## src/rtl/apb_slv_pkg.sv

```systemverilog
// Shared types and helpers for the APB register-memory completer.
// Holds the FSM state enum, bus widths, the default ID word and the byte-lane merge function.
package apb_slv_pkg;

    localparam int APB_DW = 32;
    localparam int APB_SW = 4;

    localparam logic [APB_DW-1:0] ID_VAL_DEF = 32'h4150_4231;

    typedef enum logic {
        IDLE   = 1'b0,
        ACCESS = 1'b1
    } state_t;

    function automatic logic [APB_DW-1:0] merge_strb(
        input logic [APB_DW-1:0] old_w,
        input logic [APB_DW-1:0] new_w,
        input logic [APB_SW-1:0] strb
    );
        logic [APB_DW-1:0] res;
        res = old_w;
        for (int b = 0; b < APB_SW; b++) begin
            if (strb[b]) res[b*8 +: 8] = new_w[b*8 +: 8];
        end
        return res;
    endfunction

endpackage

```

## src/rtl/apb_slv_regmem_array.sv

```systemverilog
// DEPTH x 32-bit word storage with asynchronous clear, per-byte write enables
// and a combinational read port.
module apb_slv_regmem_array
    import apb_slv_pkg::*;
#(
    parameter  int DEPTH = 16,
    localparam int AW    = $clog2(DEPTH)
) (
    input  logic              pclk,
    input  logic              presetn,
    input  logic              we,
    input  logic [APB_SW-1:0] be,
    input  logic [AW-1:0]     waddr,
    input  logic [APB_DW-1:0] wdata,
    input  logic [AW-1:0]     raddr,
    output logic [APB_DW-1:0] rdata
);

    logic [APB_DW-1:0] mem [DEPTH];

    always_ff @(posedge pclk or negedge presetn) begin
        if (!presetn) begin
            for (int i = 0; i < DEPTH; i++) mem[i] <= '0;
        end else if (we) begin
            mem[waddr] <= merge_strb(mem[waddr], wdata, be);
        end
    end

    assign rdata = mem[raddr];

endmodule

```

## src/rtl/apb_slv_regmem.sv

```systemverilog
// APB3/APB4 completer: word-addressed register memory with programmable wait
// states and PSLVERR on out-of-range accesses or writes to the read-only ID word.
module apb_slv_regmem
    import apb_slv_pkg::*;
#(
    parameter int                DEPTH    = 16,
    parameter int                WAIT_CYC = 0,
    parameter logic [APB_DW-1:0] ID_VAL   = ID_VAL_DEF
) (
    input  logic              pclk,
    input  logic              presetn,
    input  logic              psel,
    input  logic              penable,
    input  logic              pwrite,
    input  logic [31:0]       paddr,
    input  logic [APB_DW-1:0] pwdata,
    input  logic [APB_SW-1:0] pstrb,
    input  logic [2:0]        pprot,
    output logic [APB_DW-1:0] prdata,
    output logic              pready,
    output logic              pslverr
);

    localparam int          AW       = $clog2(DEPTH);
    localparam int          CW       = (WAIT_CYC == 0) ? 1 : $clog2(WAIT_CYC + 1);
    localparam logic [31:0] ADDR_LIM = 32'(DEPTH * 4);

    state_t            state_q;
    logic [CW-1:0]     cnt_q;
    logic              err_q;
    logic              wr_q;
    logic [APB_DW-1:0] prdata_q;
    logic [AW-1:0]     idx_q;
    logic [APB_DW-1:0] wdata_q;
    logic [APB_SW-1:0] strb_q;

    logic [AW-1:0]     idx_in;
    logic              err_in;
    logic              setup;
    logic              arr_we;
    logic [APB_DW-1:0] arr_rdata;

    // protection bits and the byte offset within a word carry no meaning here
    logic unused_ok;
    assign unused_ok = ^{pprot, paddr[1:0]};

    assign idx_in = paddr[AW+1:2];
    assign err_in = (paddr >= ADDR_LIM) || (pwrite && (idx_in == '0));
    assign setup  = (state_q == IDLE) && psel && !penable;

    assign pready  = (state_q == ACCESS) && (cnt_q == '0);
    assign pslverr = pready && err_q;
    assign prdata  = prdata_q;
    assign arr_we  = pready && psel && wr_q && !err_q;

    // control path: FSM, wait counter, error flag and read-data register
    always_ff @(posedge pclk or negedge presetn) begin
        if (!presetn) begin
            state_q  <= IDLE;
            cnt_q    <= '0;
            err_q    <= 1'b0;
            wr_q     <= 1'b0;
            prdata_q <= '0;
        end else begin
            case (state_q)
                IDLE: begin
                    if (setup) begin
                        state_q <= ACCESS;
                        cnt_q   <= CW'(WAIT_CYC);
                        err_q   <= err_in;
                        wr_q    <= pwrite;
                        if (!pwrite) begin
                            if (err_in)              prdata_q <= '0;
                            else if (idx_in == '0)   prdata_q <= ID_VAL;
                            else                     prdata_q <= arr_rdata;
                        end
                    end
                end
                ACCESS: begin
                    if (!psel) begin
                        state_q <= IDLE;
                        cnt_q   <= '0;
                    end else if (cnt_q == '0) begin
                        state_q <= IDLE;
                    end else begin
                        cnt_q <= cnt_q - 1'b1;
                    end
                end
                default: state_q <= IDLE;
            endcase
        end
    end

    // data path: write payload captured at setup, consumed at completion
    always_ff @(posedge pclk) begin
        if (setup) begin
            idx_q   <= idx_in;
            wdata_q <= pwdata;
            strb_q  <= pstrb;
        end
    end

    apb_slv_regmem_array #(
        .DEPTH (DEPTH)
    ) u_array (
        .pclk    (pclk),
        .presetn (presetn),
        .we      (arr_we),
        .be      (strb_q),
        .waddr   (idx_q),
        .wdata   (wdata_q),
        .raddr   (idx_in),
        .rdata   (arr_rdata)
    );

endmodule

```

## config.mk

```make
export PLATFORM = asap7
export DESIGN_NAME = apb_slv_regmem
export DESIGN_NICKNAME = d
export VERILOG_FILES = /design/src/rtl/apb_slv_pkg.sv /design/src/rtl/apb_slv_regmem_array.sv /design/src/rtl/apb_slv_regmem.sv
export SDC_FILE = /design/constraint.sdc
export NUM_CORES = 1
export LEC_CHECK = 0
export ABC_CLOCK_PERIOD_IN_PS = 499
export BUFFER_PORTS_ARGS = -buffer_cell BUFx4_ASAP7_75t_R
export CAP_MARGIN = 10
export CORE_ASPECT_RATIO = 2
export CORE_MARGIN = 2
export CORE_UTILIZATION = 25
export CORNER = WC
export DETAILED_ROUTE_END_ITERATION = 6
export GPL_TIMING_DRIVEN = 0
export SYNTH_ARGS = -nofsm -noshare
export SYNTH_HDL_FRONTEND = slang
export SYNTH_SLANG_ARGS = --single-unit
```

## constraint.sdc

```tcl
# times in ps, capacitances in fF
create_clock -name pclk -period 499 [get_ports pclk]
set_input_delay 99.8 -clock pclk [delete_from_list [all_inputs] [get_ports pclk]]
set_output_delay 99.8 -clock pclk [all_outputs]
set_load 0.5 [all_outputs]
```

* After elaboration in Yosys (flattened, before gate mapping)
Index checks and enable logic that the tools add are counted.
** Operators by class
- Add/sub/neg operators :: 1
- Muxes and demuxes :: 27
- Eq/ne operators :: 1
- Reductions and logical operators :: 15
- Bitwise logic cells :: 5
- $lt $le $gt $ge :: 4
** Operator list (number)
- 512-bit bitwise mux :: 1
- 32-bit binary-select mux with 4-bit select :: 2
- 32-bit 2-to-1 mux :: 7
- 32-bit demux with 4-bit select :: 1
- 8-bit 2-to-1 mux :: 8
- 32-bit by 7-bit greater-or-equal comparator with 1-bit output (second input constant) :: 1
- 5-bit greater-or-equal comparator (second input constant) :: 2
- 4-bit NOT with 5-bit output :: 2
- 1-bit logical AND :: 9
- 1-bit 2-to-1 mux :: 6
- 5-bit by 1-bit less-than comparator with 1-bit output (second input constant) :: 1
- 4-bit zero test :: 1
- 1-bit case mux with 2 select lines :: 2
- 1-bit NOT :: 3
- 3-bit AND reduction :: 1
- 1-bit zero test :: 2
- 2-bit != test (second input constant) :: 1
- 2-bit AND reduction :: 1
- 1-bit logical OR :: 1
- 1-bit subtractor (second input constant) :: 1
** Word-level totals
- Flip-flop bits (word level) :: 588

* Longest topological paths before layout
- Depth in word-level cells :: 7
- Gate-level depth with buffers :: 10
- Mapped depth without buffers :: 7

* Hierarchy
A second synthesis with hierarchy kept.
** Unflattened totals
- Cells, all modules :: 4205
- Area total of the unflattened synthesis :: 545.277 µm²
** Modules (own cells, without submodules)
- apb_slv_regmem_array :: area an instance 498.155 µm², cells each 3866, seq. area each 194.089 µm², instances 1
- apb_slv_regmem :: area an instance 47.123 µm², cells each 339, seq. area each 24.932 µm², instances 1

* Worst setup path before layout
OpenSTA, ideal clock, no wires.
- Path type :: input-to-reg
- Start point :: input port paddr[2]
- End point :: register prdata_q[16], in the netlist prdata[16]
- Stages on the path :: 9
- Library setup time :: 40.6 ps
- Path buffers :: 4
- Arrival :: 433.7 ps
- Slack :: 24.7 ps
- Cell sequence :: BUFx3 -> BUFx3 -> BUFx2 -> BUFx2 -> AND2x2 -> AO21x1 -> AO21x1 -> AO21x1 -> OAI22x1
** On the way
- Longest elaborated chain between the ends :: 6
- Elaborated cells on any way between the ends :: 10
** RTL lines
- start: declaration :: line apb_slv_regmem.sv:15 : input logic [31:0] paddr,
- branches (longest 5 deep; another with 32-bit by 7-bit greater-or-equal comparator with 1-bit output)
- 32-bit 2-to-1 mux * :: line apb_slv_regmem.sv:73 : if (err_in) prdata_q <= '0;
- end signal: assignment :: line apb_slv_regmem.sv:75 : else prdata_q <= arr_rdata;
- end: declaration :: line apb_slv_regmem.sv:32 : logic [APB_DW-1:0] prdata_q;
Mark *: on every way between the ends. The select of a mux whose other input is x is not followed.
A chain may end at the register's enable or synchronous reset.

* Worst setup path in the final report
- Start point :: register idx_q[1]
- End point :: register u_array.mem[492] (netlist name)
** On the way
- Longest elaborated chain between the ends :: 7
- Elaborated cells on any way between the ends :: 12
** RTL lines
- start: declaration :: line apb_slv_regmem.sv:33 : logic [AW-1:0] idx_q;
- start signal: assignment :: line apb_slv_regmem.sv:97 : idx_q <= idx_in;
- 4-bit NOT with 5-bit output (not written as such) * :: line apb_slv_regmem_array.sv:25 : mem[waddr] <= merge_strb(mem[waddr], wdata, be);
- 32-bit binary-select mux with 4-bit select :: line apb_slv_regmem_array.sv:25
- 32-bit 2-to-1 mux (not written as such) (2 in series) :: line apb_slv_regmem_array.sv:25
- 8-bit 2-to-1 mux :: line apb_slv_pkg.sv:23 : if (strb[b]) res[b*8 +: 8] = new_w[b*8 +: 8];
- 8-bit 2-to-1 mux :: line apb_slv_regmem_array.sv:24 : end else if (we) begin
- 512-bit bitwise mux * :: line apb_slv_regmem_array.sv:25
- end signal: indexed assignment :: line apb_slv_regmem_array.sv:25
- end: declaration :: line apb_slv_regmem_array.sv:19 : logic [APB_DW-1:0] mem [DEPTH];
Mark *: on every way between the ends. The rest lies on a longest branch, timed or not. The select of a mux whose other input is x is not followed.

==> results.md <==
- Outcome: finished, violations left
- Failing checks: setup timing
- Post-synthesis simple-gate area fraction: 21.5%
- Clk Latency, worst-skew pair: 128 ps
- CTS clk-pin slew, worst paths: 28 ps
- Chip Width: 35.9 µm
- Top-count cell post-synth: AO21x1
- Initial DRT Pass Iterations: 5
- Worst r2r src: idx_q[1]$_DFFE_PP_
- Max Root-Sink Buffers: 3
- Max Cap Viol: 0
- Ys flop type: DFFASRHQNx1
- R2R Setup Slk: -42 ps
- CP Class: register to register
- Number of global-route vias before repair: 36,662
- P_leak: 7060 nW
- Core outline area: 2020 µm²
- Ports: 110
- Finished Cell Area: 604 µm²
- Clk pwr share: 33.5%
- Post-synthesis compound-gate area fraction: 26.5%
- Mapped Avg Cell Area: 0.132 µm²
- Adder-cell area share of the yosys netlist: 0%
- Die span in y: 67.9 µm
- M4 WL: 2.29 mm
- VDD IR-drop max: 3960 µV
- Average wire per standard cell: 4.43 µm
- Final setup violation count: 554
- Period utilisation layout: 108%
- Synth unique cells: 33
- XOR/XNOR share of the synthesized area: 0%
- Ant diodes: 0
- Antenna-violating nets left: 0
- Mapped Area: 510 µm²
- Critical Path Fanout Max: 10
- Crit path time final: 541 ps
- Grt ovf: 0
- Internal power: 1.82 mW
- CP arrival: 652 ps
- CP delay by family, top: buffers and inverters
- Flop pwr share: 34.8%
- Top-area cell type share of the netlist area: 40.7%
- Synth Warn #: 1
- Seq/Total Area, Yosys: 43.0%
- Post-synth top cells: AO21x1, NOR2x1, DFFASRHQNx1, NAND2x1, OA211x2
- CP max-delay cell: OR5x1
- Number of synthesized register bits: 587
- Switching share of power: 33.8%
- Synth Instances: 3,849
- Async S/R FF share, synth: 93.2%
- PwrDens: 4570 nW/µm²
- CP max stage delay: 92 ps
- Slew HR: 21.3%
- Slew Viols, Final: 0
- Layout cell share with drive strength beyond 1: 26.5%
- Vias: 44,007
- Largest family of logic cells by synthesized area: compound AO/OA/AOI/OAI gates
- Final #Nets: 4,702
- CP Capture Type: register
- Largest area contributor in the netlist: DFFASRHQNx1
- CP startpoint kind: register
- Port Buf Inserts: 104
- Unrepaired setup endpoints after global routing: yes
- Top cells by area, synth: DFFASRHQNx1, AO21x1, NOR2x1, OA211x2, NAND2x1
- Sink Count: 587
- Cells on worst reg2reg path: 9
- Worst path required time: 610 ps
- Final Hold Vio Count: 0
- Bufs and invs on worst path: 4
- Critical path's most frequent cell: BUFx6f
- CP cell instances: BUFx12 > BUFx12f > BUFx6f > NAND2x1 > OA211x2 > OR5x1 > OA21x2 > BUFx6f > AO21x1
- Largest net degree at the start of global routing: 83
- First-pass GRT wire length: 29.6 mm
- DRC: 0
- Routability-driven placement congestion ratio: 0.707
- Setup TNS: -10,222 ps
- Final WL: 23.2 mm
- Gr usage total: 10.7%
- Clk_skew: 13.8 ps
- DR iter-0 viols: 1,281
- Actual slew at the worst max-slew pin: 252 ps
- Post-synthesis to final-layout area growth: 18.5%
- DP Area: 565 µm²
- Min-delay worst type: input port to register
- Logic pwr share: 31.8%
- Final setup margin: -42.3 ps
- Max Clock Freq: 1850 MHz
- Core Util, Final: 29.9%
- Die area: 2440 µm²
- Root Driver: BUFx16f
- Worst r2r dst: u_array.mem[492]$_DFFE_PN0P_
- CTS Buf Count: 28
- Min-delay src: pwdata[8]
- Hold Path Sink: wdata_q[8]$_DFFE_PP_
- H-tree lvl count: 1
- CTS tree: built
- M3 wire len: 12.2 mm
- WL M2: 5.54 mm
- Sw power: 0.933 mW
- Initial core utilization: 25.2%
- Hold depth: 2
- Total power: 2.76 mW
- Dpl hpwl: 17.7 mm
- Routed vias/inst: 8.40
- Row cnt: 235
## routing by layer
layer  GRT usage (%)  part of all wire (%)  vias up
M4              2.20                   9.9     1151
M2              16.7                    24    24649
M5              8.35                    13       32
M3              24.4                    53     4174
M1                 -                     -    13975
M7             0.200                  0.38        -
M6           0.00250                 0.056       26
## area by class of cell
cell class | count | area (µm²)
fillers | 9162 | 1420
tie cells | 547 | 23.9
clock buffers | 41 | 14.4
flip-flops and latches | 587 | 219
multi-input cells | 2563 | 246
inverters | 340 | 15.0
well taps | 588 | 17.1
repair buffers | 202 | 23.1
plain buffers | 357 | 44.8
clock inverters | 11 | 1.46
## how the worst max path moves through the flow
stage | start | end | slack, ps | cells past startpoint
after floorplan | paddr[2] | prdata[16]$_DFFE_PN0P_ | 25 | 9
after detailed placement | paddr[2] | prdata[21]$_DFFE_PN0P_ | -214 | 8
final | idx_q[1]$_DFFE_PP_ | u_array.mem[492]$_DFFE_PN0P_ | -42 | 9
after global placement | presetn | prdata[21]$_DFFE_PN0P_ | -721 | 1
after CTS | idx_q[0]$_DFFE_PP_ | u_array.mem[267]$_DFFE_PN0P_ | -42 | 8
after global routing | idx_q[1]$_DFFE_PP_ | u_array.mem[492]$_DFFE_PN0P_ | -44 | 9
## cells in the final DEF (no fill, tap or decap), drive strengths merged, types with 30 or more instances in the layout
cell and instances:
NOR2 594, TIEHI 547, DFFHQN 40, NAND2 419, AO21 750, OA21 63, OA211 399, BUF 600
AND2 87, INV 349, DFFASRHQN 547, OR5 30
## power by group through the flow
stage          registers, mW  clock network, mW  logic [mW]
2_1_floorplan          0.983                  0       0.507
3_3_place_gp            1.00                  0       0.733
3_5_place_dp           0.984                  0       0.742
4_1_cts                0.961              0.919       0.786
5_1_grt                0.960              0.949       0.877
6_report               0.960              0.923       0.876
## metrics by stage
step                      hold slack (ps)  std cells  worst slack [ps]
after global placement               83.8       5087              -721
after CTS                           0.531       5191             -41.9
final                                14.3       5236             -42.3
after detailed placement             84.5       5095              -214
after floorplan                      71.6       4395              24.7
after global routing                 4.34       5236             -43.6
## registers in the layout, summed over array words and instances (netlist names)
signal       cells
strb_q           4
wr_q             1
idx_q            4
prdata          32
u_array.mem    512
wdata_q         32
state_q          1
err_q            1
## timing repair
action / in CTS / in global routing
setup buffers: 39 / 31
hold buffers: 3 / 0
setup endpoints to repair: 574 / 566
cloned: 2 / 15
endpoints found under the hold margin: 51 / 0
pin swaps: 17 / 33
## cell families (layout without fill, tap and decap cells)
logic type | Yosys count | count (layout)
other | 1 | 547
DFF | 587 | 587
and+or+nand+nor | 1238 | 1238
buffers and inverters | 698 | 951
AOI/OAI and AO/OA | 1325 | 1325
Note: power is estimated with default switching activity, not from simulation.
